<file path="src/rtl/iter_shift_unit_if.sv">
// rtl/iter_shift_unit_if.sv - request/result bundle between the control FSM and the iterative shifter
interface iter_shift_unit_if #(
  parameter int WIDTH   = 8,
  parameter int SHAMT_W = 3
);
  logic               Start;
  logic               Flush;
  logic [1:0]         Mode;
  logic [WIDTH-1:0]   Operand;
  logic [SHAMT_W-1:0] Shamt;
  logic               OvIn;
  logic               Busy;
  logic               Done;
  logic [WIDTH-1:0]   Result;
  logic [WIDTH-1:0]   ShiftOut;
  logic               OvOut;

  modport master (
    output Start, Flush, Mode, Operand, Shamt, OvIn,
    input  Busy, Done, Result, ShiftOut, OvOut
  );

  modport slave (
    input  Start, Flush, Mode, Operand, Shamt, OvIn,
    output Busy, Done, Result, ShiftOut, OvOut
  );
endinterface

</file>
<file path="src/rtl/iter_shift_unit.sv">
// rtl/iter_shift_unit.sv - one-bit-per-cycle shifter with overflow fill/capture for chained shifts
module iter_shift_unit #(
  parameter int WIDTH   = 8,
  parameter int SHAMT_W = 3
) (
  input  logic             CLK,
  input  logic             RST_n,
  iter_shift_unit_if.slave bus
);

  typedef enum logic [1:0] {
    ST_IDLE  = 2'd0,
    ST_SHIFT = 2'd1,
    ST_DONE  = 2'd2
  } state_t;

  typedef enum logic [1:0] {
    M_SLL = 2'b00,
    M_SRL = 2'b01,
    M_SRA = 2'b10,
    M_ROL = 2'b11
  } mode_t;

  state_t             state_q, state_d;
  mode_t              mode_q, mode_d;
  logic               ovin_q, ovin_d;
  logic [SHAMT_W-1:0] cnt_q, cnt_d;
  logic [WIDTH-1:0]   result_q, result_d;
  logic [WIDTH-1:0]   shout_q, shout_d;
  logic               ovout_q, ovout_d;

  logic right_shift;
  logic out_bit;

  assign right_shift = (mode_q == M_SRL) || (mode_q == M_SRA);
  assign out_bit     = right_shift ? result_q[0] : result_q[WIDTH-1];

  always_comb begin
    state_d  = state_q;
    mode_d   = mode_q;
    ovin_d   = ovin_q;
    cnt_d    = cnt_q;
    result_d = result_q;
    shout_d  = shout_q;
    ovout_d  = ovout_q;

    // Flush leaves the datapath untouched so partial results stay visible.
    if (bus.Flush) begin
      state_d = ST_IDLE;
    end else begin
      case (state_q)
        ST_IDLE: begin
          if (bus.Start) begin
            result_d = bus.Operand;
            mode_d   = mode_t'(bus.Mode);
            ovin_d   = bus.OvIn;
            cnt_d    = bus.Shamt;
            shout_d  = '0;
            ovout_d  = 1'b0;
            state_d  = (bus.Shamt != '0) ? ST_SHIFT : ST_DONE;
          end
        end
        ST_SHIFT: begin
          case (mode_q)
            M_SLL:   result_d = {result_q[WIDTH-2:0], ovin_q};
            M_SRL:   result_d = {ovin_q, result_q[WIDTH-1:1]};
            M_SRA:   result_d = {result_q[WIDTH-1], result_q[WIDTH-1:1]};
            default: result_d = {result_q[WIDTH-2:0], result_q[WIDTH-1]};
          endcase
          shout_d = right_shift ? {out_bit, shout_q[WIDTH-1:1]}
                                : {shout_q[WIDTH-2:0], out_bit};
          ovout_d = out_bit;
          cnt_d   = cnt_q - 1'b1;
          if (cnt_q == SHAMT_W'(1)) begin
            state_d = ST_DONE;
          end
        end
        ST_DONE: begin
          state_d = ST_IDLE;
        end
        default: begin
          state_d = ST_IDLE;
        end
      endcase
    end
  end

  always_ff @(posedge CLK or negedge RST_n) begin
    if (!RST_n) begin
      state_q  <= ST_IDLE;
      mode_q   <= M_SLL;
      ovin_q   <= 1'b0;
      cnt_q    <= '0;
      result_q <= '0;
      shout_q  <= '0;
      ovout_q  <= 1'b0;
    end else begin
      state_q  <= state_d;
      mode_q   <= mode_d;
      ovin_q   <= ovin_d;
      cnt_q    <= cnt_d;
      result_q <= result_d;
      shout_q  <= shout_d;
      ovout_q  <= ovout_d;
    end
  end

  assign bus.Busy     = (state_q != ST_IDLE);
  assign bus.Done     = (state_q == ST_DONE);
  assign bus.Result   = result_q;
  assign bus.ShiftOut = shout_q;
  assign bus.OvOut    = ovout_q;

endmodule

</file>
<file path="src/flat_wrapper.sv">
// flat-port wrapper written by rule: the top's interface ports become plain ports
module iter_shift_unit_flat 
#(
  parameter int WIDTH   = 8,
  parameter int SHAMT_W = 3
)
  (CLK, RST_n, bus_Start, bus_Flush, bus_Mode, bus_Operand, bus_Shamt, bus_OvIn, bus_Busy, bus_Done, bus_Result, bus_ShiftOut, bus_OvOut);
  iter_shift_unit_if #(.WIDTH(WIDTH), .SHAMT_W(SHAMT_W)) bus_i ();
  input  logic CLK;
  input  logic RST_n;
  input wire logic [$bits(bus_i.Start)-1:0] bus_Start;
  input wire logic [$bits(bus_i.Flush)-1:0] bus_Flush;
  input wire logic [$bits(bus_i.Mode)-1:0] bus_Mode;
  input wire logic [$bits(bus_i.Operand)-1:0] bus_Operand;
  input wire logic [$bits(bus_i.Shamt)-1:0] bus_Shamt;
  input wire logic [$bits(bus_i.OvIn)-1:0] bus_OvIn;
  output wire logic [$bits(bus_i.Busy)-1:0] bus_Busy;
  output wire logic [$bits(bus_i.Done)-1:0] bus_Done;
  output wire logic [$bits(bus_i.Result)-1:0] bus_Result;
  output wire logic [$bits(bus_i.ShiftOut)-1:0] bus_ShiftOut;
  output wire logic [$bits(bus_i.OvOut)-1:0] bus_OvOut;
  assign bus_i.Start = bus_Start;
  assign bus_i.Flush = bus_Flush;
  assign bus_i.Mode = bus_Mode;
  assign bus_i.Operand = bus_Operand;
  assign bus_i.Shamt = bus_Shamt;
  assign bus_i.OvIn = bus_OvIn;
  assign bus_Busy = bus_i.Busy;
  assign bus_Done = bus_i.Done;
  assign bus_Result = bus_i.Result;
  assign bus_ShiftOut = bus_i.ShiftOut;
  assign bus_OvOut = bus_i.OvOut;
  iter_shift_unit #(.WIDTH(WIDTH), .SHAMT_W(SHAMT_W)) u_core (.CLK(CLK), .RST_n(RST_n), .bus(bus_i));
endmodule
</file>
<file path="config.mk">
export PLATFORM = ihp-sg13g2
export DESIGN_NAME = iter_shift_unit_flat
export DESIGN_NICKNAME = d
export VERILOG_FILES = /design/src/rtl/iter_shift_unit_if.sv /design/src/rtl/iter_shift_unit.sv /design/src/flat_wrapper.sv
export SDC_FILE = /design/constraint.sdc
export NUM_CORES = 1
export LEC_CHECK = 0
export BUFFER_PORTS_ARGS = -buffer_cell sg13g2_buf_2
export CORE_MARGIN = 18
export CORE_UTILIZATION = 45
export CTS_CLUSTER_SIZE = 8
export DETAILED_ROUTE_END_ITERATION = 8
export GPL_TIMING_DRIVEN = 0
export PLACE_DENSITY = 0.7
export SLEW_MARGIN = 0
export SYNTH_ARGS = -nofsm -noshare
export SYNTH_HDL_FRONTEND = slang
export SYNTH_SLANG_ARGS = --single-unit
</file>
<file path="constraint.sdc">
create_clock -name CLK -period 3.1 [get_ports CLK]
set_input_delay 0.93 -clock CLK [delete_from_list [all_inputs] [get_ports CLK]]
set_output_delay 0.93 -clock CLK [all_outputs]
set_load 0.05 [all_outputs]
</file>
==> metrics.md <==
| Metric | Value |
|---|---|
| Clock transition at path regs | `0.05 ns` |
| CP top delay family | `buffers and inverters` |
| Cts repair resizes | `0` |
| CP peak stage delay | `0.19 ns` |
| Max VDD drop | `1970 uV` |
| Number of fill cells | `304` |
| Die X | `110 um` |
| Area of the multi-input gates | `1090 um2` |
| Nets | `217` |
| Die Ht | `110 um` |
| Synth Cell Area | `2470 um2` |
| Final hold violation count | `0` |
| Remaining DRCs | `0` |
| # IOs | `37` |
| Antenna Cells | `0` |
| Sequential share of the synthesized area | `49.5%` |
| Clock buffer count from CTS | `5` |
| Syn Area/Cell | `17.2 um2` |
| Synth Net Count | `162` |
| Total congestion overflow | `0` |
| P&R area growth vs syn | `20.3%` |
| Slew Limit Fails | `0` |
| Vias post-DR | `1179` |
| Normalized max-slew margin | `83.2%` |
| First-pass GRT wire length | `8.20 mm` |
| Register area | `1220 um2` |
| Flop-to-flop setup slack | `1.62 ns` |
| Crit share post-route | `60.5%` |
| Core ar. | `5270 um2` |
| # Max-Cap Violations | `0` |
| Power Density | `350 nW/um2` |
| Pins over their fanout limit | `0` |
| Vias in the first global route | `1257` |
| Fraction of layout cells with a size suffix above 1 | `23.5%` |
| Critical path data arrival time | `1.95 ns` |
| Initial Util | `46.9%` |
| CTS tree | `done` |
| # Taps | `0` |
| Synth Warn # | `1` |
| Worst-Margin Slew | `0.422 ns` |
| Pin count of the biggest net entering global routing | `9` |
| RSZ-0062 raised after global routing | `false` |
| Setup CP Type | `input pin to flop` |
| Vias per cell | `5.90` |
| Cell mode on critical path | `buf_1` |
| Drt initial violations | `50` |
| Worst setup EP type | `flop` |
| Fmax | `533 MHz` |
| Clock Skew | `0.00297 ns` |
| Hold Path Class | `flop to flop` |
| CP Buf/Inv Count | `6` |
| Synth cell types | `22` |
| H-tree levels | `2` |
| Detail Route Antenna Nets | `0` |
| Min Tclk post-route | `1.88 ns` |
| Leakage power | `0.159 uW` |
| CTS Buffer Depth | `2` |
| Final cell count without fillers | `200` |
| Post-Route WL | `5.08 mm` |
| Post-synthesis register bit count | `25` |
| GPL Wtd Cong | `0.515` |
| DR WL/cell | `25.4 um` |
| Part of the power in registers | `54.6%` |
| Total Die Area | `12100 um2` |
| Logic pwr share | `32.8%` |
| Initial antenna violation count | `0` |
| Crit path max-delay cell type | `buf_1` |
| Leading cell type in the layout, fill and taps excluded | `buf_2` |
| NetSw | `300 uW` |
| Clock power frac | `12.7%` |
| # setup viols final | `0` |
| Post-Place Cells | `192` |
| Dpl hpwl | `4.02 mm` |
| Switching Fraction | `28.8%` |
| Root buffer cell | `buf_4` |
| Setup_tns | `0 ns` |
| CTS Hold Bufs | `0` |
| Status | `finished clean` |
| Int Power | `742 uW` |
| Clock Latency Late Sink | `0.19 ns` |
| Critical path fanouts, max | `8` |
| Gr usage total | `6.12%` |
| PortBufs | `36` |
| Startpoint Class | `input pin` |
| 1st-pass router iterations | `4` |
| CP Cell Sequence | `buf_2 > nor2_1 > nand2b_1 > buf_4 > buf_1 > buf_1 > buf_1 > a22oi_1 > inv_1` |
| CTS Sinks | `25` |
| Post-synthesis cell count | `144` |
| # rows | `19` |
| Required @ worst endpoint | `3.18 ns` |
| Post-CTS Repair Setup Buffers | `0` |
| Most frequent cells in the layout | `37 x buf_2, 25 x dfrbpq_1, 20 x mux2_1, 20 x o21ai_1, 16 x inv_1` |
## cells in the mapped netlist
library cell,number,share of area [%]
dfrbpq_1,25,50
mux2_1,20,15
o21ai_1,20,7.3
nor2_1,14,4.1
inv_1,13,2.9
a22oi_1,12,5.3
nand2_1,8,2.3
nor2b_1,5,1.8
a21oi_1,4,1.5
nand2b_1,4,1.5
and2_1,3,1.1
buf_4,3,1.8
nand3_1,3,1.1
buf_1,2,0.59
a221oi_1,1,0.59
buf_2,1,0.37
buf_8,1,0.95
mux2_2,1,0.81
nand3b_1,1,0.51
nor3_1,1,0.37
or2_1,1,0.37
xnor2_1,1,0.59
## cells by family after synthesis
logic type / synth area share, %
buf+inv: 6.53
xor+xnor: 0.587
simple gates: 13.2
flops: 49.5
mux: 15.5
compound gates: 14.7
## worst paths after layout
kind	from	endpoint	cells past startpoint
hold / removal	u_core.cnt_q[2]$_DFFE_PN0P_	u_core.cnt_q[2]$_DFFE_PN0P_	2
hold reg to reg	u_core.cnt_q[2]$_DFFE_PN0P_	u_core.cnt_q[2]$_DFFE_PN0P_	2
min in group asynchronous	RST_n	u_core.state_q[1]$_DFFE_PN0P_	2
setup reg to reg	u_core.mode_q[0]$_DFFE_PN0P_	u_core.bus.Result[7]$_DFFE_PN0P_	6
setup / recovery	bus_Start	u_core.bus.ShiftOut[3]$_DFFE_PN0P_	9
max in group asynchronous	RST_n	u_core.bus.Result[4]$_DFFE_PN0P_	3
## sequential cells by signal, indices dropped and copies added, names as in the netlist
| register | flops |
|---|---|
| u_core.mode_q | 2 |
| u_core.state_q | 2 |
| u_core.bus.ShiftOut | 8 |
| u_core.ovin_q | 1 |
| u_core.bus.Result | 8 |
| u_core.cnt_q | 3 |
| u_core.bus.OvOut | 1 |
## layer usage
layer   wire (um)  track usage (%)
Metal2       2710             15.4
Metal4         39                0
Metal3       2330             9.76
Metal5          0                0
## layout make-up
type | count | share of cell area [%]
clock buffers | 5 | 2.44
multi-input cells | 99 | 36.5
plain buffers | 7 | 3.05
inverters | 13 | 2.38
repair buffers | 48 | 13.9
clock inverters | 3 | 0.549
flip-flops and latches | 25 | 41.2
## worst min-delay path: stages (launching register included)
cell	delay (ns)
dfrbpq_1	0.19
inv_1	0.05
a22oi_1	0.05
## power by group through the flow
stage / combinational [uW] / clock [uW] / sequential, uW
5_1_grt: 371 / 148 / 576
4_1_cts: 344 / 136 / 569
2_1_floorplan: 192 / 0 / 628
6_report: 341 / 132 / 569
3_5_place_dp: 342 / 0 / 575
3_3_place_gp: 328 / 0 / 571
## through the flow
stage          instance area [um2]  total power [uW]  hold WS [ns]  util (%)  setup slack [ns]
5_1_grt                       2980              1100         0.342      56.4              1.09
4_1_cts                       2980              1050         0.319      56.4              1.22
3_3_place_gp                  2800               899         0.290      53.1              1.28
2_1_floorplan                 2470               820         0.277         -              1.49
6_report                      2980              1040         0.319      56.4              1.22
3_5_place_dp                  2890               917         0.308      54.7              1.04
(Power assumes the default switching activity.)
